Note: the PDK is modified. The flow below ran on IHP SG13G2 with a modified .lib file, in which the cells' delays, pin capacitances and power were randomly rescaled. The results are therefore not those of the original IHP SG13G2. The other PDK files (.lef, .gds, wire RC) are unchanged.

===== src/rtl/seg_pkg.sv =====
// seg_pkg: shared constants for the seven-segment display driver.
//   NUM_DIGITS  - digits on the display
//   SEG_BLANK   - all segments off (active-low)
//   HEX_*       - active-low patterns for hex glyphs 0..F
//   seg_bit_e   - bit position of each segment in the {g,f,e,d,c,b,a} vector
package seg_pkg;

    localparam int NUM_DIGITS = 8;

    localparam logic [6:0] SEG_BLANK = 7'h7F;

    typedef enum logic [2:0] {
        SEG_A = 3'd0,
        SEG_B = 3'd1,
        SEG_C = 3'd2,
        SEG_D = 3'd3,
        SEG_E = 3'd4,
        SEG_F = 3'd5,
        SEG_G = 3'd6
    } seg_bit_e;

    localparam logic [6:0] HEX_0 = 7'h40;
    localparam logic [6:0] HEX_1 = 7'h79;
    localparam logic [6:0] HEX_2 = 7'h24;
    localparam logic [6:0] HEX_3 = 7'h30;
    localparam logic [6:0] HEX_4 = 7'h19;
    localparam logic [6:0] HEX_5 = 7'h12;
    localparam logic [6:0] HEX_6 = 7'h02;
    localparam logic [6:0] HEX_7 = 7'h78;
    localparam logic [6:0] HEX_8 = 7'h00;
    localparam logic [6:0] HEX_9 = 7'h10;
    localparam logic [6:0] HEX_A = 7'h08;
    localparam logic [6:0] HEX_B = 7'h03;
    localparam logic [6:0] HEX_C = 7'h46;
    localparam logic [6:0] HEX_D = 7'h21;
    localparam logic [6:0] HEX_E = 7'h06;
    localparam logic [6:0] HEX_F = 7'h0E;

endpackage


===== src/rtl/seg_display_driver_hex_to_seg.sv =====
// hex_to_seg: combinational hex nibble to active-low seven-segment pattern.
//   nibble_i [3:0] - hex value
//   seg_o    [6:0] - cathodes {g,f,e,d,c,b,a}, active-low
module hex_to_seg
    import seg_pkg::*;
(
    input  logic [3:0] nibble_i,
    output logic [6:0] seg_o
);

    always_comb begin
        seg_o = SEG_BLANK;
        case (nibble_i)
            4'h0: seg_o = HEX_0;
            4'h1: seg_o = HEX_1;
            4'h2: seg_o = HEX_2;
            4'h3: seg_o = HEX_3;
            4'h4: seg_o = HEX_4;
            4'h5: seg_o = HEX_5;
            4'h6: seg_o = HEX_6;
            4'h7: seg_o = HEX_7;
            4'h8: seg_o = HEX_8;
            4'h9: seg_o = HEX_9;
            4'hA: seg_o = HEX_A;
            4'hB: seg_o = HEX_B;
            4'hC: seg_o = HEX_C;
            4'hD: seg_o = HEX_D;
            4'hE: seg_o = HEX_E;
            4'hF: seg_o = HEX_F;
            default: seg_o = SEG_BLANK;
        endcase
    end

endmodule


===== src/rtl/seg_display_driver.sv =====
// seg_display_driver: time-multiplexed driver for an eight-digit common-anode
// seven-segment display. The 32-bit word is latched once per frame (at the end
// of digit 7's slot, unless freeze_i is high) so the display never tears.
//   clk_i        - system clock, rising edge
//   rst_i        - synchronous active-high reset
//   data_i[31:0] - word to display, nibble i -> digit i (digit 0 rightmost)
//   dp_en_i[7:0] - per-digit decimal point enable, latched with data_i
//   freeze_i     - suppresses the end-of-frame capture
//   an_o[7:0]    - anode enables, active-low
//   seg_o[6:0]   - cathodes {g,f,e,d,c,b,a}, active-low
//   dp_o         - decimal-point cathode, active-low
// Build option: define SEG_LZB_EN for leading-zero blanking.
module seg_display_driver
    import seg_pkg::*;
#(
    parameter int unsigned DIGIT_CYCLES = 100000,
    parameter int unsigned BLANK_CYCLES = 1000
) (
    input  logic                    clk_i,
    input  logic                    rst_i,
    input  logic [31:0]             data_i,
    input  logic [NUM_DIGITS-1:0]   dp_en_i,
    input  logic                    freeze_i,
    output logic [NUM_DIGITS-1:0]   an_o,
    output logic [6:0]              seg_o,
    output logic                    dp_o
);

    localparam int CW = (DIGIT_CYCLES > 1) ? $clog2(DIGIT_CYCLES) : 1;

    logic [CW-1:0]           cnt_q, cnt_d;
    logic [2:0]              dig_q, dig_d;
    logic [31:0]             shadow_q, shadow_d;
    logic [NUM_DIGITS-1:0]   dp_shadow_q, dp_shadow_d;

    logic       slot_end;
    logic       blank_win;
    logic       lz_blank;
    logic [3:0] cur_nibble;
    logic [6:0] cur_seg;

    assign slot_end = (cnt_q == CW'(DIGIT_CYCLES - 1));

    always_comb begin
        cnt_d       = slot_end ? '0 : cnt_q + 1'b1;
        dig_d       = slot_end ? dig_q + 3'd1 : dig_q;
        shadow_d    = shadow_q;
        dp_shadow_d = dp_shadow_q;
        if (slot_end && (dig_q == 3'd7) && !freeze_i) begin
            shadow_d    = data_i;
            dp_shadow_d = dp_en_i;
        end
    end

    always_ff @(posedge clk_i) begin
        if (rst_i) begin
            cnt_q       <= '0;
            dig_q       <= '0;
            shadow_q    <= '0;
            dp_shadow_q <= '0;
        end else begin
            cnt_q       <= cnt_d;
            dig_q       <= dig_d;
            shadow_q    <= shadow_d;
            dp_shadow_q <= dp_shadow_d;
        end
    end

    assign blank_win  = (cnt_q < CW'(BLANK_CYCLES));
    assign cur_nibble = shadow_q[{dig_q, 2'b00} +: 4];

    hex_to_seg u_hex_to_seg (
        .nibble_i (cur_nibble),
        .seg_o    (cur_seg)
    );

`ifdef SEG_LZB_EN
    // Highest nonzero nibble; digit 0 is the floor so an all-zero word shows "0".
    logic [2:0] top_nz;

    always_comb begin
        top_nz = 3'd0;
        for (int i = 1; i < NUM_DIGITS; i++) begin
            if (shadow_q[4*i +: 4] != 4'h0) top_nz = 3'(i);
        end
    end

    // A set decimal point keeps an otherwise-leading-zero digit visible.
    assign lz_blank = (dig_q > top_nz) && !dp_shadow_q[dig_q];
`else
    assign lz_blank = 1'b0;
`endif

    always_comb begin
        an_o  = '1;
        seg_o = SEG_BLANK;
        dp_o  = 1'b1;
        if (!blank_win && !lz_blank) begin
            an_o  = ~(NUM_DIGITS'(1) << dig_q);
            seg_o = cur_seg;
            dp_o  = ~dp_shadow_q[dig_q];
        end
    end

endmodule


===== config.mk =====
export PLATFORM = ihp-sg13g2
export DESIGN_NAME = seg_display_driver
export DESIGN_NICKNAME = d
export VERILOG_FILES = /design/src/rtl/seg_pkg.sv /design/src/rtl/seg_display_driver_hex_to_seg.sv /design/src/rtl/seg_display_driver.sv
export SDC_FILE = /design/constraint.sdc
export NUM_CORES = 1
export LEC_CHECK = 0
export ABC_AREA = 0
export BUFFER_PORTS_ARGS = -buffer_cell sg13g2_buf_2
export CORE_ASPECT_RATIO = 0.7
export CORE_MARGIN = 22
export CORE_UTILIZATION = 57
export CTS_CLUSTER_SIZE = 6
export DETAILED_ROUTE_END_ITERATION = 6
export LIB_FILES = /design/modified/sg13g2_stdcell_typ_1p20V_25C.lib
export PLACE_DENSITY = 0.82
export SYNTH_ARGS = -nofsm -noshare
export SYNTH_HDL_FRONTEND = slang
export SYNTH_SLANG_ARGS = --single-unit

===== constraint.sdc =====
create_clock -name clk_i -period 4.57 [get_ports clk_i]
set_input_delay 0 -clock clk_i [delete_from_list [all_inputs] [get_ports clk_i]]
set_output_delay 0 -clock clk_i [all_outputs]
set_load 0.1 [all_outputs]

===== ihp-sg13g2_excerpts/config.mk =====
# Excerpt of ihp-sg13g2/config.mk
# The design's config.mk overrides what is set with ?=.
export DONT_USE_CELLS += \
sg13g2_lgcp_1 \
sg13g2_sighold \
sg13g2_slgcp_1 \
sg13g2_dfrbp_2
export IO_PLACER_V ?= Metal2
export IO_PLACER_H ?= Metal3
export CORE_MARGIN ?= 17.5
export PLACE_DENSITY ?= 0.65
export MIN_ROUTING_LAYER    ?= Metal2
export MAX_ROUTING_LAYER    ?= Metal5

===== ihp-sg13g2_excerpts/tech.lef =====
# Excerpt of ihp-sg13g2/lef/sg13g2_tech.lef
LAYER Metal1
  TYPE ROUTING ;
  DIRECTION HORIZONTAL ;
  PITCH 0.42 ;
  WIDTH 0.16 ;
END Metal1
LAYER Metal2
  TYPE ROUTING ;
  DIRECTION VERTICAL ;
  PITCH 0.48 ;
  WIDTH 0.20 ;
END Metal2
LAYER Metal3
  TYPE ROUTING ;
  DIRECTION HORIZONTAL ;
  PITCH 0.42 ;
  WIDTH 0.20 ;
END Metal3
LAYER Metal4
  TYPE ROUTING ;
  DIRECTION VERTICAL ;
  PITCH 0.48 ;
  WIDTH 0.20 ;
END Metal4
LAYER Metal5
  TYPE ROUTING ;
  DIRECTION HORIZONTAL ;
  PITCH 0.42 ;
  WIDTH 0.20 ;
END Metal5
# Excerpt of ihp-sg13g2/lef/sg13g2_stdcell.lef
SITE CoreSite
  CLASS CORE ;
  SIZE 0.48 BY 3.78 ;
END CoreSite

===== ihp-sg13g2_excerpts/setRC.tcl =====
# Excerpt of ihp-sg13g2/setRC.tcl
# Resistance in kohm and capacitance in pF, per um of wire. Final timing uses extracted values instead.
set_layer_rc -layer Metal2 -resistance 2.53519E-03 -capacitance 1.69121E-04
set_layer_rc -layer Metal3 -resistance 1.54329E-03 -capacitance 1.82832E-04
set_layer_rc -layer Metal4 -resistance 6.31424E-04 -capacitance 1.66454E-04
set_layer_rc -layer Metal5 -resistance 6.84051E-04 -capacitance 8.57431E-05
set_wire_rc -signal -resistance 2.07259E-03 -capacitance 1.73072E-04
set_wire_rc -clock -resistance 2.48603E-03 -capacitance 1.44812E-04

===== ihp-sg13g2_excerpts/modified/cells.lib =====
/* modified .lib: these are not the original PDK's values */
/* An excerpt, not the whole library; the values are the modified ones that the flow read. Cells:
   for some kinds of gate, the type with the most instances after synthesis (run 1). It also covers
   part of the worst setup path after layout (run 1). Some of that path's arcs have their delay
   table, with only the index points near the path's slews and loads. Further tables are examples,
   with their first few index points only. Everything else is left out. */
/* /design/modified/sg13g2_stdcell_typ_1p20V_25C.lib (modified) */
library (sg13g2_stdcell_typ_1p20V_25C) {
  delay_model : table_lookup;
  capacitive_load_unit (1,pf);
  leakage_power_unit : "1pW";
  time_unit : "1ns";
  voltage_unit : "1V";
  input_threshold_pct_fall : 50;
  input_threshold_pct_rise : 50;
  nom_voltage : 1.2;
  output_threshold_pct_fall : 50;
  output_threshold_pct_rise : 50;
  slew_lower_threshold_pct_fall : 20;
  slew_lower_threshold_pct_rise : 20;
  slew_upper_threshold_pct_fall : 80;
  slew_upper_threshold_pct_rise : 80;
  power_lut_template (POWER_7x7ds1) {
    variable_1 : input_transition_time;
    variable_2 : total_output_net_capacitance;
  }
  lu_table_template (TIMING_DELAY_7x7ds1) {
    variable_1 : input_net_transition;
    variable_2 : total_output_net_capacitance;
  }
  power_lut_template (passive_POWER_7x1ds1) {
    variable_1 : input_transition_time;
  }
  cell (sg13g2_a21oi_1) {
    area : 9.072;
    cell_leakage_power : 139.662;
    pin (Y) {
      direction : "output";
      function : "!((A1*A2)+B1)";
      timing () {
        related_pin : "A2";
        timing_sense : negative_unate;
        timing_type : combinational;
        cell_rise (TIMING_DELAY_7x7ds1) {
          index_1 ("0.0186, 0.0966, 0.174");
          index_2 ("0.001, 0.0234");
          values ( \
            "0.0906601, 0.307644", \
            "0.137155, 0.362401", \
            "0.165224, 0.408335" \
          );
        }
      }
      internal_power () {
        related_pin : "B1";
        rise_power (POWER_7x7ds1) {
          index_1 ("0.0186, 0.0966, 0.174");
          index_2 ("0.001, 0.0234, 0.039");
          values ( \
            "0.00429932, 0.00515713, 0.00507799", \
            "0.00418536, 0.00468002, 0.0047721", \
            "0.00448059, 0.00453326, 0.00464734" \
          );
        }
      }
    }
    pin (A1) {
      direction : "input";
      capacitance : 0.00253169;
      rise_capacitance : 0.00250817;
      fall_capacitance : 0.00255521;
    }
    pin (A2) {
      direction : "input";
      capacitance : 0.00256157;
      rise_capacitance : 0.00260049;
      fall_capacitance : 0.00252265;
    }
    pin (B1) {
      direction : "input";
      capacitance : 0.00241776;
      rise_capacitance : 0.00247699;
      fall_capacitance : 0.00235854;
    }
  }
  cell (sg13g2_and2_1) {
    area : 9.072;
    cell_leakage_power : 251.826;
    pin (X) {
      direction : "output";
      function : "(A*B)";
    }
    pin (A) {
      direction : "input";
      capacitance : 0.00294937;
      rise_capacitance : 0.00295147;
      fall_capacitance : 0.00294726;
    }
    pin (B) {
      direction : "input";
      capacitance : 0.0029419;
      rise_capacitance : 0.00300382;
      fall_capacitance : 0.00287998;
    }
  }
  cell (sg13g2_and3_1) {
    area : 12.7008;
    pin (X) {
      direction : "output";
      function : "(A*B*C)";
      timing () {
        related_pin : "C";
        timing_sense : positive_unate;
        timing_type : combinational;
        cell_rise (TIMING_DELAY_7x7ds1) {
          index_1 ("0.0966, 0.174");
          index_2 ("0.001, 0.0234, 0.039");
          values ( \
            "0.19668, 0.309936, 0.375508", \
            "0.227641, 0.34307, 0.409017" \
          );
        }
      }
    }
    pin (A) {
      direction : "input";
      capacitance : 0.00294144;
      rise_capacitance : 0.00293318;
      fall_capacitance : 0.00294968;
    }
    pin (B) {
      direction : "input";
      capacitance : 0.00291672;
      rise_capacitance : 0.00296557;
      fall_capacitance : 0.00286786;
    }
    pin (C) {
      direction : "input";
      capacitance : 0.00292608;
      rise_capacitance : 0.00298887;
      fall_capacitance : 0.00286329;
    }
  }
  cell (sg13g2_buf_1) {
    area : 7.2576;
    cell_leakage_power : 188.642;
    pin (X) {
      direction : "output";
      function : "A";
      timing () {
        related_pin : "A";
        timing_sense : positive_unate;
        timing_type : combinational;
        cell_rise (TIMING_DELAY_7x7ds1) {
          index_1 ("0.0186, 0.0966, 0.174, 0.3294, 0.6408");
          index_2 ("0.001, 0.0234, 0.039, 0.0648");
          values ( \
            "0.05318, 0.123387, 0.170013, 0.246976", \
            "0.0887825, 0.159674, 0.206376, 0.283218", \
            "0.111053, 0.182734, 0.229347, 0.306319", \
            "0.142212, 0.216893, 0.263419, 0.340043", \
            "0.1841, 0.266439, 0.312565, 0.389092" \
          );
        }
      }
    }
    pin (A) {
      direction : "input";
      capacitance : 0.00255763;
      rise_capacitance : 0.00259078;
      fall_capacitance : 0.00252448;
    }
  }
  cell (sg13g2_dfrbpq_1) {
    area : 48.9888;
    cell_leakage_power : 1072.08;
    pin (Q) {
      direction : "output";
      function : "IQ";
      timing () {
        related_pin : "CLK";
        timing_sense : non_unate;
        timing_type : rising_edge;
        cell_rise (TIMING_DELAY_7x7ds1) {
          index_1 ("0.0186, 0.0966");
          index_2 ("0.0234, 0.039, 0.0648");
          values ( \
            "0.248143, 0.296657, 0.377151", \
            "0.290866, 0.33951, 0.419604" \
          );
        }
      }
    }
    pin (CLK) {
      direction : "input";
      capacitance : 0.00240962;
      rise_capacitance : 0.00258333;
      fall_capacitance : 0.00220696;
      internal_power () {
        rise_power (passive_POWER_7x1ds1) {
          index_1 ("0.0186, 0.0966");
          values ( \
            "0.022425, 0.0216408" \
          );
        }
      }
    }
    pin (D) {
      direction : "input";
      capacitance : 0.00123507;
      rise_capacitance : 0.00122629;
      fall_capacitance : 0.00124386;
    }
    pin (RESET_B) {
      direction : "input";
      capacitance : 0.00442539;
      rise_capacitance : 0.00443403;
      fall_capacitance : 0.00441819;
    }
    ff (IQ,IQN) {
      clear : "RESET_B'";
      clocked_on : "CLK";
      next_state : "D";
    }
  }
  cell (sg13g2_inv_1) {
    area : 5.4432;
    cell_leakage_power : 98.915;
    pin (Y) {
      direction : "output";
      function : "!(A)";
      timing () {
        related_pin : "A";
        timing_sense : negative_unate;
        timing_type : combinational;
        cell_rise (TIMING_DELAY_7x7ds1) {
          index_1 ("0.0186, 0.0966");
          index_2 ("0.001, 0.0234");
          values ( \
            "0.0275567, 0.113762", \
            "0.0533768, 0.170688" \
          );
        }
      }
    }
    pin (A) {
      direction : "input";
      capacitance : 0.00301082;
      rise_capacitance : 0.00306516;
      fall_capacitance : 0.0029565;
    }
  }
  cell (sg13g2_mux2_1) {
    area : 18.144;
    cell_leakage_power : 290.68;
    pin (X) {
      direction : "output";
      function : "(!S*A0)+(S*A1)";
      timing () {
        related_pin : "A0";
        timing_sense : positive_unate;
        timing_type : combinational;
        cell_rise (TIMING_DELAY_7x7ds1) {
          index_1 ("0.0186, 0.0966");
          index_2 ("0.001, 0.0234");
          values ( \
            "0.0886492, 0.167891", \
            "0.128499, 0.208114" \
          );
        }
      }
    }
    pin (A0) {
      direction : "input";
      capacitance : 0.00300299;
      rise_capacitance : 0.00304885;
      fall_capacitance : 0.00295713;
    }
    pin (A1) {
      direction : "input";
      capacitance : 0.00311538;
      rise_capacitance : 0.00316105;
      fall_capacitance : 0.00306971;
    }
    pin (S) {
      direction : "input";
      capacitance : 0.00545433;
      rise_capacitance : 0.00550432;
      fall_capacitance : 0.00540435;
    }
  }
  cell (sg13g2_nand2_1) {
    area : 7.2576;
    cell_leakage_power : 113.744;
    pin (Y) {
      direction : "output";
      function : "!(A*B)";
      timing () {
        related_pin : "B";
        timing_sense : negative_unate;
        timing_type : combinational;
        cell_fall (TIMING_DELAY_7x7ds1) {
          index_1 ("0.0966, 0.174");
          index_2 ("0.001, 0.0234, 0.039");
          values ( \
            "0.0567097, 0.156807, 0.218052", \
            "0.0702726, 0.186541, 0.250802" \
          );
        }
      }
      internal_power () {
        related_pin : "B";
        rise_power (POWER_7x7ds1) {
          index_1 ("0.0186, 0.0966");
          index_2 ("0.001, 0.0234");
          values ( \
            "0.00251278, 0.00270283", \
            "0.00231626, 0.00252747" \
          );
        }
      }
    }
    pin (A) {
      direction : "input";
      capacitance : 0.00346312;
      rise_capacitance : 0.00351317;
      fall_capacitance : 0.00341306;
    }
    pin (B) {
      direction : "input";
      capacitance : 0.00357374;
      rise_capacitance : 0.00371524;
      fall_capacitance : 0.00343224;
    }
  }
  cell (sg13g2_nor2_1) {
    area : 7.2576;
    cell_leakage_power : 138.482;
    pin (Y) {
      direction : "output";
      function : "!(A+B)";
      timing () {
        related_pin : "A";
        timing_sense : negative_unate;
        timing_type : combinational;
        cell_rise (TIMING_DELAY_7x7ds1) {
          index_1 ("0.0186, 0.0966, 0.174");
          index_2 ("0.001, 0.0234");
          values ( \
            "0.0541128, 0.223063", \
            "0.0846377, 0.263212", \
            "0.101224, 0.298243" \
          );
        }
      }
    }
    pin (A) {
      direction : "input";
      capacitance : 0.00261498;
      rise_capacitance : 0.00259047;
      fall_capacitance : 0.00263949;
    }
    pin (B) {
      direction : "input";
      capacitance : 0.00251039;
      rise_capacitance : 0.00257378;
      fall_capacitance : 0.00244699;
    }
  }
  cell (sg13g2_o21ai_1) {
    area : 9.072;
    cell_leakage_power : 159.566;
    pin (Y) {
      direction : "output";
      function : "!((A1+A2)*B1)";
      timing () {
        related_pin : "A1";
        timing_sense : negative_unate;
        timing_type : combinational;
        cell_rise (TIMING_DELAY_7x7ds1) {
          index_1 ("0.0186, 0.0966, 0.174");
          index_2 ("0.001, 0.0234, 0.039");
          values ( \
            "0.0969202, 0.324259, 0.479927", \
            "0.138255, 0.371246, 0.527324", \
            "0.165132, 0.411459, 0.568109" \
          );
        }
      }
    }
    pin (A1) {
      direction : "input";
      capacitance : 0.0030344;
      rise_capacitance : 0.00311776;
      fall_capacitance : 0.00295103;
    }
    pin (A2) {
      direction : "input";
      capacitance : 0.00300654;
      rise_capacitance : 0.00317479;
      fall_capacitance : 0.00283829;
    }
    pin (B1) {
      direction : "input";
      capacitance : 0.00288867;
      rise_capacitance : 0.00296966;
      fall_capacitance : 0.00280768;
    }
  }
  cell (sg13g2_or3_1) {
    area : 12.7008;
    cell_leakage_power : 212.146;
    pin (X) {
      direction : "output";
      function : "(A+B+C)";
      timing () {
        related_pin : "A";
        timing_sense : positive_unate;
        timing_type : combinational;
        cell_rise (TIMING_DELAY_7x7ds1) {
          index_1 ("0.0186, 0.0966");
          index_2 ("0.001, 0.0234, 0.039");
          values ( \
            "0.0845689, 0.173178, 0.230438", \
            "0.138129, 0.227255, 0.284463" \
          );
        }
      }
    }
    pin (A) {
      direction : "input";
      capacitance : 0.00295742;
      rise_capacitance : 0.00296948;
      fall_capacitance : 0.00294537;
    }
    pin (B) {
      direction : "input";
      capacitance : 0.0028815;
      rise_capacitance : 0.00292339;
      fall_capacitance : 0.0028396;
    }
    pin (C) {
      direction : "input";
      capacitance : 0.00273951;
      rise_capacitance : 0.0028493;
      fall_capacitance : 0.00262973;
    }
  }
  cell (sg13g2_tiehi) {
    area : 7.2576;
    cell_leakage_power : 87.0991;
    pin (L_HI) {
      direction : "output";
      function : "1";
    }
  }
  cell (sg13g2_xnor2_1) {
    area : 14.5152;
    cell_leakage_power : 276.569;
    pin (Y) {
      direction : "output";
      function : "!(A^B)";
      timing () {
        related_pin : "A";
        timing_sense : non_unate;
        timing_type : combinational;
        cell_rise (TIMING_DELAY_7x7ds1) {
          index_1 ("0.0186, 0.0966");
          index_2 ("0.001, 0.0234");
          values ( \
            "0.0919294, 0.315041", \
            "0.138475, 0.369405" \
          );
        }
      }
    }
    pin (A) {
      direction : "input";
      capacitance : 0.00635262;
      rise_capacitance : 0.00639013;
      fall_capacitance : 0.00631512;
    }
    pin (B) {
      direction : "input";
      capacitance : 0.00574979;
      rise_capacitance : 0.00577386;
      fall_capacitance : 0.00572572;
    }
  }
}

(results with the modified .lib)
# Word-level counts from Yosys, hierarchy flattened

Memory sizes are Yosys's and may differ from the RTL's.
Cells that the tools add are included.

Memory bits (read-only): 112
Memories kept: 1
Register bits: 60
Word-level logic and storage cells: 24
Bits of input ports: 43

Magnitude comparators: 2
Multiplexer cells: 5
Shift operators: 2
Add/sub/neg operators: 2
Eq/ne operators: 2
Reductions and logical operators: 4
Bitwise logic cells: 2

Memory list:

| memory           | depth | width | rd ports | clocked after Yosys merged registers in | write ports | line                                | source |
|---|---|---|---|---|---|---|---|
| (name not given) | 16    | 7     | 1        | 0                                       | 0           | seg_display_driver_hex_to_seg.sv:13 | `case (nibble_i)` |

Operator list:

| operator              | count |
|---|---|
| $shiftx 32x6->4       | 1 |
| $add 17x1->17 const B | 1 |
| $eq 17x17->1 const B  | 1 |
| $lt 17x10->1 const B  | 1 |
| $mux 8                | 1 |
| $not 8->8             | 1 |
| $shl 1x3->8 const A   | 1 |
| $mux 7                | 1 |
| $lt 3x4->1 const B    | 1 |
| $add 3x1->3 const B   | 1 |
| $bmux 1 s3            | 1 |
| $eq 3x3->1 const B    | 1 |
| $logic_and 1x1->1     | 2 |
| $mux 1                | 2 |
| $reduce_or 2->1       | 1 |
| $logic_not 1->1       | 1 |
| $not 1->1             | 1 |

# Depth between registers and ports, before layout

Gate-level depths: netlist (run 1).

Depth in word-level cells: 4
Gate-level depth with buffers: 9

# Hierarchy

Synthesis (run 1) repeated with hierarchy kept, for this count alone.

Cells, all modules: 384
Area total of the unflattened synthesis: 6,557.1 µm²

By module, submodules not included:

| module             | seq. area each (µm²) | area each (µm²) | cells each | times used |
|---|---|---|---|---|
| seg_display_driver | 2,939.3              | 6,174.4         | 348        | 1 |
| hex_to_seg         | 0.0                  | 382.7           | 36         | 1 |

# Worst setup path before layout (run 1)

OpenSTA, ideal clock, no wires.

Kind: reg-to-output
Start point: register dig_q[1]
End point: output port seg_o[6]
Cell stages (with the launch flop): 10
Slack: 2.213 ns
Arrival: 2.357 ns
Buffers on the path: 3
Cells stage by stage: dfrbpq_1 -> buf_2 -> buf_2 -> nor2_1 -> o21ai_1 -> nand4_1 -> buf_2 -> nor2_1 -> a21oi_1 -> o21ai_1

Word-level cells in the longest chain between the ends: 3

RTL lines:

| what                     | line                     | source |
|---|---|---|
| start: declaration       | seg_display_driver.sv:32 | `logic [2:0] dig_q, dig_d;` |
| start signal: assignment | seg_display_driver.sv:63 | `dig_q <= dig_d;` |
| $shiftx 32x6->4          | seg_display_driver.sv:70 | `assign cur_nibble = shadow_q[{dig_q, 2'b00} +: 4];` |
| $mem_v2 16x7             | -                        |  |
| $mux 7                   | seg_display_driver.sv:98 | `if (!blank_win && !lz_blank) begin` |
| end: declaration         | seg_display_driver.sv:25 | `output logic [6:0] seg_o,` |

Every way passes these cells.

# Worst setup path after layout (run 1)

Start point: register cnt_q[0]
End point: register shadow_q[6]

Word-level cells in the longest chain between the ends: 3

RTL lines:

| what                           | line                     | source |
|---|---|---|
| start: declaration             | seg_display_driver.sv:31 | `logic [CW-1:0] cnt_q, cnt_d;` |
| start signal: assignment       | seg_display_driver.sv:62 | `cnt_q <= cnt_d;` |
| $eq 17x17->1                   | seg_display_driver.sv:42 | `assign slot_end = (cnt_q == CW'(DIGIT_CYCLES - 1));` |
| $logic_and 1x1->1 (2 in a row) | seg_display_driver.sv:49 | `if (slot_end && (dig_q == 3'd7) && !freeze_i) begin` |
| end signal: assignment         | seg_display_driver.sv:64 | `shadow_q <= shadow_d;` |
| end: declaration               | seg_display_driver.sv:33 | `logic [31:0] shadow_q, shadow_d;` |

Every way passes these cells.
A chain may end at the register's enable or synchronous reset.

# Use of the excerpt's cells after synthesis (run 1)

Instances and area:

| library cell                  | count | total area (µm²) |
|---|---|---|
| nand2_1                       | 97    | 704.0 |
| dfrbpq_1                      | 60    | 2,939.3 |
| a21oi_1                       | 47    | 426.4 |
| nor2_1                        | 27    | 196.0 |
| xnor2_1                       | 11    | 159.7 |
| buf_1                         | 11    | 79.8 |
| o21ai_1                       | 10    | 90.7 |
| and2_1                        | 9     | 81.6 |
| mux2_1                        | 8     | 145.2 |
| inv_1                         | 8     | 43.5 |
| and3_1                        | 3     | 38.1 |
| or3_1                         | 2     | 25.4 |
| tiehi                         | 1     | 7.3 |
| types not in the excerpt (21) | 67    | 914.4 |
| all cells                     | 361   | 5,851.4 |

# Cell delays on the worst setup path of the routed design (run 1)

With extracted wires. A load is pins plus wire; the timer also models wire resistance, so a delay can differ from the table's value at that load.

Kind: reg-to-reg
Clock arrival at the launching flip-flop: 0.3696 ns

Arc by arc:

| library cell  | timing arc | transitions  | wire delay to the input (ns) | slew at the input (ns) | fanout | load capacitance (pF) | arc delay (ns) | output arrival (ns) |
|---|---|---|---|---|---|---|---|---|
| dfrbpq_1      | CLK -> Q   | rise -> rise | 0.0000                       | 0.0331                 | 5      | 0.0277                | 0.2692         | 0.6388 |
| and4_2        | B -> X     | rise -> rise | 0.0003                       | 0.1322                 | 3      | 0.0178                | 0.3510         | 0.9901 |
| and3_1        | C -> X     | rise -> rise | 0.0002                       | 0.1034                 | 2      | 0.0082                | 0.2361         | 1.2264 |
| and3_1        | A -> X     | rise -> rise | 0.0000                       | 0.0770                 | 6      | 0.0328                | 0.3220         | 1.5484 |
| and2_1        | A -> X     | rise -> rise | 0.0005                       | 0.2148                 | 5      | 0.0235                | 0.2965         | 1.8454 |
| buf_1         | A -> X     | rise -> rise | 0.0004                       | 0.1567                 | 8      | 0.0415                | 0.2311         | 2.0770 |
| buf_1         | A -> X     | rise -> rise | 0.0006                       | 0.1866                 | 8      | 0.0360                | 0.2229         | 2.3005 |
| nand2_1       | B -> Y     | rise -> fall | 0.0005                       | 0.1634                 | 1      | 0.0034                | 0.0807         | 2.3817 |
| a21oi_1       | A2 -> Y    | fall -> rise | 0.0000                       | 0.0457                 | 1      | 0.0038                | 0.1345         | 2.5162 |
| dlygate4sd3_1 | A -> X     | rise -> rise | 0.0000                       | 0.1194                 | 1      | 0.0044                | 0.4346         | 2.9508 |

Arrival: 2.9508 ns
Required time: 4.8090 ns
Slack: 1.8582 ns

(results with the modified .lib)
==> results of run 1 <==
==> synth_stat cells <==
cell      count  area [sq um]
and4_2        1          16.3
a21oi_2       1          14.5
buf_8         1          23.6
buf_2         9          81.6
mux4_1        6           229
buf_4         1          14.5
nor2_1       27           196
a22oi_1       1          10.8
dfrbpq_1     60          2940
and4_1        2          29.0
or3_1         2          25.4
xnor2_1      11           160
nor3_1        5          45.4
mux2_1        8           145
nor4_1        2          21.8
a21oi_1      47           426
nand3b_1      1          12.7
nand2b_1      3          27.2
tiehi         1          7.26
or4_1         1          14.5
nand2_1      97           704
or2_2         1          10.9
inv_1         8          43.5
buf_1        11          79.8
a21o_1        2          25.4
and2_1        9          81.6
nor2b_2       1          12.7
and3_1        3          38.1
nand4_1       6          65.3
nor2_2        1          10.9
xor2_1        9           131
or2_1         1          9.07
o21ai_1      10          90.7
nand3_1      12           109
==> power by group through the flow <==
stage / sequential [W] / clock (W) / combinational [W]
final: 0.00145 / 0.000599 / 0.0000678
after global routing: 0.00145 / 0.000625 / 0.0000713
after CTS: 0.00145 / 0.000602 / 0.0000652
after detailed placement: 0.00146 / 0 / 0.0000317
after global placement: 0.00146 / 0 / 0.0000315
after floorplan: 0.00146 / 0 / 0.0000118
==> per-stage QoR <==
stage	power, W	std cells	hold slack [ns]	instance area, sq um
3_3_place_gp	0.00149	486	0.217	6820
5_1_grt	0.00214	551	0.167	7960
3_5_place_dp	0.00149	486	0.222	6820
2_1_floorplan	0.00147	420	0.137	6280
6_report	0.00211	551	0.153	7960
4_1_cts	0.00211	551	0.139	7960
==> layer usage <==
metal | track usage [%] | wire, um | vias up
Metal2 | 23.7 | 7260 | 1391
Metal5 | 0 | 3 | -
Metal3 | 11.8 | 5130 | 98
Metal4 | 0.0888 | 460 | 2
Metal1 | - | - | 1584
==> state kept, by name (all words and copies together) (netlist names) <==
name         cells
dp_shadow_q      8
dig_q            3
shadow_q        32
cnt_q           17
==> logic make-up (layout without fill, tap and decap cells) <==
group,Yosys count,in the layout,share of synthesized area [%]
and+or+nand+nor,175,175,24.4
xor gates and xnor gates,20,20,4.96
AOI/OAI and AO/OA,61,61,9.70
other,1,60,0.124
DFF,60,60,50.2
buffers and inverters,30,161,4.16
muxes,14,14,6.39
==> how the worst max path moves through the flow <==
stage / slack [ns] / depth (start not counted) / to
2_1_floorplan: 2.21 / 9 / seg_o[6]
3_3_place_gp: 2.34 / 9 / dp_shadow_q[4]$_SDFFE_PP0P_
3_5_place_dp: 2.19 / 9 / dp_shadow_q[3]$_SDFFE_PP0P_
4_1_cts: 1.90 / 9 / shadow_q[6]$_SDFFE_PP0P_
5_1_grt: 1.69 / 9 / shadow_q[6]$_SDFFE_PP0P_
6_report: 1.86 / 9 / shadow_q[6]$_SDFFE_PP0P_
==> repair_timing <==
| item | CTS | global route |
|---|---|---|
| endpoints found under the hold margin | 45 | 0 |
| setup buffers | 0 | 0 |
| hold buffers | 44 | 0 |
==> final cells by class <==
class                      count  area, sq um
tie                           60          435
timing repair buffer         132         1460
multi-input combinational    270         2660
inverter                       8         43.5
fill                         416         2100
sequential                    60         2940
clock buffer                  21          421
==> worst max-delay path, delay by kind of cell (launching register included) <==
family,cells,cell delay [ns]
AO/OA/AOI/OAI,1,0.13
buffers and inverters,3,0.88
flip-flops,1,0.27
AND/OR/NAND/NOR,5,1.29
==> run metrics, run 1 <==
Critical path origin cnt_q[0]$_SDFF_PP0_; Crit-path slowest cell dlygate4sd3_1; critical path cell sequence and4_2, and3_1, and3_1, and2_1, buf_1, buf_1, nand2_1, a21oi_1, dlygate4sd3_1; largest net degree at the start of global routing 17; commonest non-fill, non-tap cells in the layout 97 x nand2_1, 60 x dfrbpq_1, 60 x tiehi, 58 x buf_2, 47 x a21oi_1; R2R depth 9; Total Neg Setup Slack 0 ns; TritonCTS Buffers 17; Pint 0.00195 W; MaxCap Viol Count 0; Gate power share between 3 and 4%; sequential share of power 68.5%; worst slack, placed 2.19 ns; Final Max Tran Viols 0; Starting Density 58.2%; total grt overflow 0; fmax 369 MHz; CTS H-tree depth 4; Final Core Density 79.2%; critical path class flip-flop to flip-flop; # resized after CTS 0; Critical Path AT slightly below 3 ns; die height between 100 and 150 um; #FFs+latches synth 60; CTS sink cnt 60; CP Max Fanout 8; vias in the first global route ~3100; VDD IR max roughly 2400 uV; switching part of the total under 10%; Mapped Cells 361; violated checks fanout limit; Die Wd around 170 um; count of final setup violators 0; DRC 0; Fin. Hold Viols 0; Routed Antenna Nets 0; Critical Path Sink Type flip-flop; Worst slew margin 86.0%; Initial DRT Pass Iterations 4; Worst-Skew Late Latency ~0.37 ns; CTS root buf buf_4; fin crit period 2.71 ns; first-pass GRT wire length 20.0 mm; Min-Delay Endpoint shadow_q[27]$_SDFFE_PP0P_; clock group share of total power 28.3%; Syn. warnings 1; DR vias/cell 5.58; GRT Util Overall under 10%; worst stage delay on the critical path 0.43 ns; Worst Tran Pin Value 0.350 ns; hold path cells 5; Ports 59; min-delay worst type input port to flip-flop; Worst Setup Start Kind flip-flop; Core Region 0.0101 sq mm; DR vias a little over 3000; Post-Syn Area per Cell 16.2 sq um; Hold Crit Start freeze_i; Max Clock Skew 0.00393 ns; area growth from synthesis to layout 36.1%; unrepaired setup endpoints after global routing no; Die Area 0.0213 sq mm; Worst Setup Slack, final 1.86 ns; DPL Wire Length 9.12 mm; distinct cell type count after synthesis 34; R2R Setup Slk 1.86 ns; Switch Pwr 0.000168 W; Detailed Route Iter0 Violations 176; clk slew on worst S/H paths roughly 0.040 ns; reg2reg end shadow_q[6]$_SDFFE_PP0P_; Seq/Total Area, Yosys 50.2%; initial antenna violation count 0; status finished, violations left; CTS tree built; Final Net Count 592; Site Rows 22; Pwr Density 265 mW/mm^2; most common cell after layout, fill and taps aside nand2_1; drt wl/cell roughly 23 um; Clock Tree Buf Depth 2; part of the cycle the worst path needs 59.3%; Tap Count 0; Netlist Area Pre-Place 0.00585 sq mm; max-fanout violation count 1; n_diodes 0; reg2reg start cnt_q[0]$_SDFF_PP0_; Pleak 300 nW; GP Congestion just over 0.5; Buffers on Ports 58; CP required 4.81 ns; fraction of final layout cells sized beyond drive strength 1 14.5%; final WL approximately 13 mm
No activity file was read; power rests on OpenSTA's default activity.
==> run 2, diff against run 1 <==
--- a/config.mk
+++ b/config.mk
@@ -5,7 +5,7 @@
 export SDC_FILE = /design/constraint.sdc
 export NUM_CORES = 1
 export LEC_CHECK = 0
-export ABC_AREA = 0
+export ABC_AREA = 1
 export BUFFER_PORTS_ARGS = -buffer_cell sg13g2_buf_2
 export CORE_ASPECT_RATIO = 0.7
 export CORE_MARGIN = 22
@@ -13,7 +13,7 @@
 export CTS_CLUSTER_SIZE = 6
 export DETAILED_ROUTE_END_ITERATION = 6
 export LIB_FILES = /design/modified/sg13g2_stdcell_typ_1p20V_25C.lib
-export PLACE_DENSITY = 0.82
+export PLACE_DENSITY = 0.81
 export SYNTH_ARGS = -nofsm -noshare
 export SYNTH_HDL_FRONTEND = slang
 export SYNTH_SLANG_ARGS = --single-unit
==> constraint.sdc (replaced) <==
create_clock -name clk_i -period 2.55 [get_ports clk_i]
set_input_delay 0 -clock clk_i [delete_from_list [all_inputs] [get_ports clk_i]]
set_output_delay 0 -clock clk_i [all_outputs]
set_load 0.1 [all_outputs]
(results with the modified .lib)
==> run 2 against run 1 <==
- the run still ends with fanout limit unresolved
- register-to-register slack got worse by 1.2 ns
- worst setup slack got worse by 1.6 ns
- critical path depth grew 2
- clock skew rose by 0.0029 ns
- die area grew 6.0%
- sequential cell count unchanged
- worst hold slack worse by 0.051 ns
- wire length grew 7.8%
- non-clock buffer count fell by 19
- largest cell class unchanged
- largest power group unchanged
- highest routed layer unchanged
==> run metrics, run 2 <==
number of flip-flops in the largest register 32 (unchanged); R2R depth 9 (unchanged); DR vias/cell 5.26 (was 5.58); Worst Setup Start Kind flip-flop (unchanged); Min-Delay Endpoint shadow_q[23]$_SDFFE_PP0P_ (was shadow_q[27]$_SDFFE_PP0P_); commonest non-fill, non-tap cells in the layout 108 x nand2_1, 79 x inv_1, 60 x dfrbpq_1, 60 x tiehi, 59 x buf_2 (was 97 x nand2_1, 60 x dfrbpq_1, 60 x tiehi, 58 x buf_2, 47 x a21oi_1); part of the cycle the worst path needs 89.3%; hold path cells 6 (was 5); clock group share of total power 28.6% (was 28.3%); Post-synth top cells 108 x nand2_1, 79 x inv_1, 60 x dfrbpq_1 (was 97 x nand2_1, 60 x dfrbpq_1, 47 x a21oi_1); Synth area leader dfrbpq_1 (unchanged); Critical path origin dig_q[1]$_SDFFE_PP0P_ (was cnt_q[0]$_SDFF_PP0_); Worst slew margin 79.5% (was 86.0%); max-fanout violation count 1 (unchanged); TritonCTS Buffers 17 (unchanged); Buffers on Ports 58 (unchanged); R2R Setup Slk 0.62 ns (was 1.86 ns); Worst Tran Pin Value 0.515 ns (was 0.350 ns); CP Max Fanout 8 (unchanged); post-CTS setup buffers 0 (unchanged); violated checks fanout limit (unchanged); final WL 13.9 mm (was 12.9 mm); Hold Crit Start freeze_i (unchanged); status finished, violations left (unchanged); Total Neg Setup Slack 0 ns (unchanged); CTS H-tree depth 4 (unchanged); sequential share of power 68.2% (was 68.5%); initial antenna violation count 0 (unchanged); Final Net Count 665 (was 592); Largest regs shadow_q x32, cnt_q x17, dp_shadow_q x8 (unchanged); Mapped Cells 445 (was 361); Placed Instance Area 0.00724 sq mm (was 0.00682 sq mm); Global Route Metal3 Usage 13.3% (was 11.8%); MaxCap Viol Count 0 (unchanged); Seq/Total Area, Yosys 46.2% (was 50.2%); Final Max Tran Viols 0 (unchanged); CTS Hold Bufs 41 (was 44); Finished Cell Area 0.00833 sq mm (was 0.00796 sq mm); first-pass GRT wire length 21.8 mm (was 20.0 mm); Gate power share 3.2% (about the same); Overall Power 0.00380 W (was 0.00211 W); DR vias 3280 (was 3075); Main synth FF type dfrbpq_1 (unchanged); area growth from synthesis to layout 31.0% (was 36.1%); Pwr Density 456 mW/mm^2 (was 265 mW/mm^2); Max Clock Skew 0.00680 ns (was 0.00393 ns); DRC 0 (unchanged); unrepaired setup endpoints after global routing no (unchanged); Starting Density 58.1% (was 58.2%); GRT Util Overall 8.71% (was 8.52%); CTS tree built (unchanged); clk slew on worst S/H paths 0.03 ns (was 0.04 ns); critical path class flip-flop to output pin (was flip-flop to flip-flop); GP Congestion 0.522 (was 0.509); count of final setup violators 0 (unchanged); Syn. warnings 1 (unchanged); Tap Count 0 (unchanged); Detailed Route Iter0 Violations 202 (was 176); Die Wd 170 um (was 165 um); Clock Tree Buf Depth 2 (unchanged); Worst-Skew Late Latency 0.38 ns (was 0.37 ns); Critical Path Sink Type output pin (was flip-flop); drt wl/cell 22.2 um (was 23.3 um); share of the synthesized area in the top cell type 46.2% (was 50.2%); Top reg by flops shadow_q (unchanged); VDD IR max 12300 uV (was 2410 uV); CTS root buf buf_4 (unchanged); reg2reg end shadow_q[20]$_SDFFE_PP0P_ (was shadow_q[6]$_SDFFE_PP0P_); fin crit period 2.28 ns; switching part of the total 8.28% (was 7.96%); Metal4 Use GR 0.403% (was 0.0888%); Switch Pwr 0.000314 W (was 0.000168 W); largest net degree at the start of global routing 17 (unchanged); Fin. Hold Viols 0 (unchanged); vias in the first global route 3405 (was 3077); fmax about 440 MHz; count leader, synth nand2_1 (unchanged); Initial DRT Pass Iterations 4 (unchanged); distinct cell type count after synthesis 26 (was 34); fraction of final layout cells sized beyond drive strength 1 16.5% (was 14.5%); Site Rows 23 (was 22); most common cell after layout, fill and taps aside nand2_1 (unchanged); Most Crowded Layer GR Metal2 (unchanged); min-delay worst type input port to flip-flop (unchanged); Pint 0.00348 W (was 0.00195 W); DPL Wire Length 9.70 mm (was 9.12 mm); # resized after CTS 0 (unchanged); #FFs+latches synth 60 (unchanged); Routed Antenna Nets 0 (unchanged); total grt overflow 0 (unchanged); n_diodes 0 (unchanged); reg2reg start dig_q[2]$_SDFFE_PP0P_ (was cnt_q[0]$_SDFF_PP0_); Pleak 344 nW (was 300 nW); Post-Syn Area per Cell 14.3 sq um (was 16.2 sq um); Ports 59 (unchanged); top cells by area, synth dfrbpq_1 46%, nand2_1 12%, mux2_1 10% (was dfrbpq_1 50%, nand2_1 12%, a21oi_1 7.3%); Die Area 0.0225 sq mm (was 0.0213 sq mm); die height 132 um (was 129 um); Metal2 Usage GRT 22.2% (was 23.7%); Netlist Area Pre-Place 0.00636 sq mm (was 0.00585 sq mm); Core Region 0.0109 sq mm (was 0.0101 sq mm); CTS sink cnt 60 (unchanged); CP required 2.55 ns (was 4.81 ns); Critical Path AT 2.28 ns (was 2.95 ns)
-- run 2: cell type report --
| class | count | area [sq um] |
|---|---|---|
| Inverter | 87 | 499 |
| Fill cell | 494 | 2600 |
| Sequential cell | 60 | 2940 |
| Timing Repair Buffer | 113 | 1300 |
| Clock buffer | 21 | 421 |
| Tie cell | 60 | 435 |
| Multi-Input combinational cell | 283 | 2740 |
-- run 2: worst max path at each step --
stage                           to  slack (ns)  depth (start not counted)
after global placement    seg_o[0]        0.74                         12
after global routing      seg_o[3]         0.1                         11
after floorplan               dp_o        0.70                          6
after CTS                 seg_o[0]        0.31                         12
final                     seg_o[3]        0.27                         11
after detailed placement  seg_o[0]        0.71                         12
-- run 2: power by group through the flow --
stage | Sequential (W) | Combinational, W | Clock, W
3_5_place_dp | 0.00262 | 0.0000575 | 0
6_report | 0.00259 | 0.000123 | 0.00108
5_1_grt | 0.00259 | 0.000130 | 0.00114
2_1_floorplan | 0.00262 | 0.0000216 | 0
3_3_place_gp | 0.00262 | 0.0000572 | 0
4_1_cts | 0.00259 | 0.000118 | 0.00109
-- run 2: worst max-delay path: stages (launching register included) --
cell and delay, ns:
dfrbpq_1 0.33, nand2_2 0.19, nor2b_1 0.11, nor3_1 0.09, nand2b_1 0.06, nor2b_1 0.37, nor2_2 0.19, inv_1 0.11
nor2_1 0.06, nor2_1 0.09, nand2_1 0.07, buf_2 0.21
-- run 2: cells by family after synthesis --
family                 after synthesis  synth area share [%]
buffers and inverters              101                  10.6
DFF                                 60                  46.2
AOI/OAI and AO/OA                   19                  2.74
and+or+nand+nor                    229                  30.3
muxes                               35                  9.99
other                                1                 0.114
-- run 2: routing by layer --
metal | part of all wire (%) | routed length [um]
Metal5 | 0.12 | 16
Metal4 | 6.6 | 917
Metal3 | 42 | 5760
Metal2 | 52 | 7170
-- run 2: through the flow --
step	std cells	utilization [%]	worst slack [ns]	hold WS (ns)
floorplan	504	-	0.704	0.0703
global placement	562	66.2	0.745	0.185
detailed placement	562	66.2	0.710	0.185
CTS	624	76.2	0.308	0.0757
global route	624	76.2	0.0994	0.105
finish	624	76.2	0.272	0.102
==> run 3, diff against run 2 <==
==> constraint.sdc (replaced) <==
create_clock -name clk_i -period 2.55 [get_ports clk_i]
set_input_delay 0.1275 -clock clk_i [delete_from_list [all_inputs] [get_ports clk_i]]
set_output_delay 0.1275 -clock clk_i [all_outputs]
set_load 0.1 [all_outputs]
(results with the modified .lib)
==> run 3 against run 2 <==
- the run still ends with fanout limit unresolved
- non-clock buffer count fell by 39
- global-route usage fell by 1.2 points
- first-iteration DRC count fell by 38%
- combinational power fell by 50%
- cell count fell by 6.3%
- worst hold slack got worse by 0.068 ns
- die area did not move
- via count fell by 9.3%
- critical endpoint is now seg_o[0]
- largest cell class unchanged
==> run metrics, run 3 (synthesis gave the netlist of run 2 again) <==
CTS root buf buf_4 (unchanged); n_diodes 0 (unchanged); critical path class flip-flop to output pin (unchanged); clk slew on worst S/H paths 0.04 ns (was 0.03 ns); Worst-Skew Late Latency 0.37 ns (was 0.38 ns); Multi-input gate area 0.00274 sq mm (about the same); CTS H-tree depth 4 (unchanged); Critical Path AT 2.16 ns (was 2.28 ns); largest net degree at the start of global routing 17 (unchanged); max-fanout violation count 1 (unchanged); CP Max Fanout 8 (unchanged); CTS sink cnt 60 (unchanged); Ports 59 (unchanged); count of final setup violators 0 (unchanged); Fin. Hold Viols 0 (unchanged); DRC 0 (unchanged); most common cell after layout, fill and taps aside nand2_1 (unchanged); TritonCTS Buffers 17 (unchanged); critical path cell sequence nor2_2, buf_1, nand2_1, o21ai_1, nor3_1, nor2b_2, nand2_2, inv_1, nand2_1, nand2_1, nor2b_1, nand2_1, buf_2 (was nand2_2, nor2b_1, nor3_1, nand2b_1, nor2b_1, nor2_2, inv_1, nor2_1, nor2_1, nand2_1, buf_2); VDD IR max 9750 uV (was 12300 uV); Critical Path Sink Type output pin (unchanged); commonest non-fill, non-tap cells in the layout 108 x nand2_1, 79 x inv_1, 60 x dfrbpq_1, 60 x tiehi, 59 x buf_2 (unchanged); Buffers on Ports 58 (unchanged); Finished Cell Area 0.00769 sq mm (was 0.00833 sq mm); fill count 547 (was 494); Detailed Route Iter0 Violations 125 (was 202); fin crit period 2.29 ns (was 2.28 ns); Pleak 379 nW (was 344 nW); Final Max Tran Viols 0 (unchanged); min-delay worst type input port to flip-flop (unchanged); Initial DRT Pass Iterations 4 (unchanged); drt wl/cell 20.3 um (was 22.2 um); violated checks fanout limit (unchanged); Site Rows 23 (unchanged); Die Wd 170 um (unchanged); Core Region 0.0109 sq mm (unchanged); Tap Count 0 (unchanged); Top reg by flops shadow_q (unchanged); status finished, violations left (unchanged); Pwr Density 485 mW/mm^2 (was 456 mW/mm^2); CP delay by family, top simple AND/OR/NAND/NOR gates (unchanged); total grt overflow 0 (unchanged); Clock Tree Buf Depth 2 (unchanged); Worst Tran Pin Value 0.478 ns (was 0.515 ns); worst stage delay on the critical path 0.33 ns (was 0.37 ns); MaxCap Viol Count 0 (unchanged); area growth from synthesis to layout 20.9% (was 31.0%); Largest regs shadow_q x32, cnt_q x17, dp_shadow_q x8 (unchanged); Placed Instance Area 0.00725 sq mm (was 0.00724 sq mm); post-CTS setup buffers 0 (unchanged); CTS tree built (unchanged); part of the cycle the worst path needs 89.8% (was 89.3%); first-pass GRT wire length 19.3 mm (was 21.8 mm); WL Metal3 5.39 mm (was 5.76 mm); GRT Util Overall 7.52% (was 8.71%); number of flip-flops in the largest register 32 (unchanged); Worst slew margin 80.9% (was 79.5%); CP dominant cell by count nand2_1; Routed Antenna Nets 0 (unchanged); Max Clock Skew 0.00540 ns (was 0.00680 ns); DR vias 2974 (was 3280); DPL Wire Length 9.56 mm (was 9.70 mm); register area 0.00294 sq mm (unchanged); die height 132 um (unchanged); initial antenna violation count 0 (unchanged); final WL 11.9 mm (was 13.9 mm); fmax 437 MHz (was 439 MHz); Routed Metal2 length 6.15 mm (was 7.17 mm); Final Net Count 626 (was 665); fraction of final layout cells sized beyond drive strength 1 17.8% (was 16.5%); vias in the first global route 3200 (was 3405); GP Congestion 0.517 (was 0.522); Crit-path slowest cell dfrbpq_1 (was nor2b_1); Total Neg Setup Slack 0 ns (unchanged); Die Area 0.0225 sq mm (unchanged); CP required 2.42 ns (was 2.55 ns); Worst Setup Start Kind flip-flop (unchanged); DR vias/cell 5.08 (was 5.26); unrepaired setup endpoints after global routing no (unchanged); Starting Density 58.1% (unchanged); Metal4 WL 358 um (was 917 um); Buf+Inv Stages, Crit Path 3 (was 2)
==> run 3: worst register-to-register path: stages (launching register included) <==
cell and delay, ns:
dfrbpq_1 0.33, nand2_2 0.20, nor3_1 0.18, nand3_1 0.30, buf_2 0.25, buf_1 0.23
mux2_1 0.21, nand2_1 0.05, inv_1 0.05
==> run 3: metrics by stage <==
step                std cells  util [%]  hold slack [ns]  total power [W]  setup slack [ns]
floorplan                 504         -            0.198          0.00264             0.576
global placement          563      66.3            0.311          0.00268             0.653
detailed placement        563      66.3            0.322          0.00268             0.576
CTS                       585      70.3           0.0142          0.00374             0.161
global route              585      70.3          0.00166          0.00379            0.0777
finish                    585      70.3           0.0335          0.00373             0.261
==> run 3: per-layer routing <==
| layer | track usage, % | vias to the layer above | part of all wire (%) |
|---|---|---|---|
| Metal1 | - | 1648 | - |
| Metal2 | 18.6 | 1276 | 52 |
| Metal3 | 12.2 | 48 | 45 |
| Metal4 | 0 | 2 | 3.0 |
| Metal5 | 0 | - | 0.025 |
==> run 3: path summary, 6_finish.rpt <==
| check | start | end | slack [ns] | depth (start not counted) |
|---|---|---|---|---|
| max | dig_q[1]$_SDFFE_PP0P_ | seg_o[0] | 0.26 | 13 |
| max reg2reg | dig_q[1]$_SDFFE_PP0P_ | dp_shadow_q[7]$_SDFFE_PP0P_ | 0.62 | 8 |
| min | data_i[2] | shadow_q[2]$_SDFFE_PP0P_ | 0.03 | 5 |
| min reg2reg | cnt_q[0]$_SDFF_PP0_ | cnt_q[0]$_SDFF_PP0_ | 0.36 | 1 |
==> run 3: final cells by class <==
| class | count | share of cell area, % |
|---|---|---|
| sequential | 60 | 38.2 |
| multi-input combinational | 283 | 35.6 |
| timing repair buffer | 74 | 8.50 |
| inverter | 87 | 6.49 |
| tie | 60 | 5.66 |
| clock buffer | 21 | 5.48 |
==> run 3: repair_timing <==
item / CTS / global route
gates resized for setup: 0 / 1
hold endpoints to repair: 2 / 0
endpoints found under the setup margin: 0 / 6
hold buffers: 1 / 0
==> run 3: report_power, final <==
part | switching [W] | internal, W | total, W
combinational | 0.0000276 | 0.0000336 | 0.0000612
clock | 0.000269 | 0.000807 | 0.00108
sequential | 0.00000178 | 0.00259 | 0.00259
total | 0.000299 | 0.00343 | 0.00373
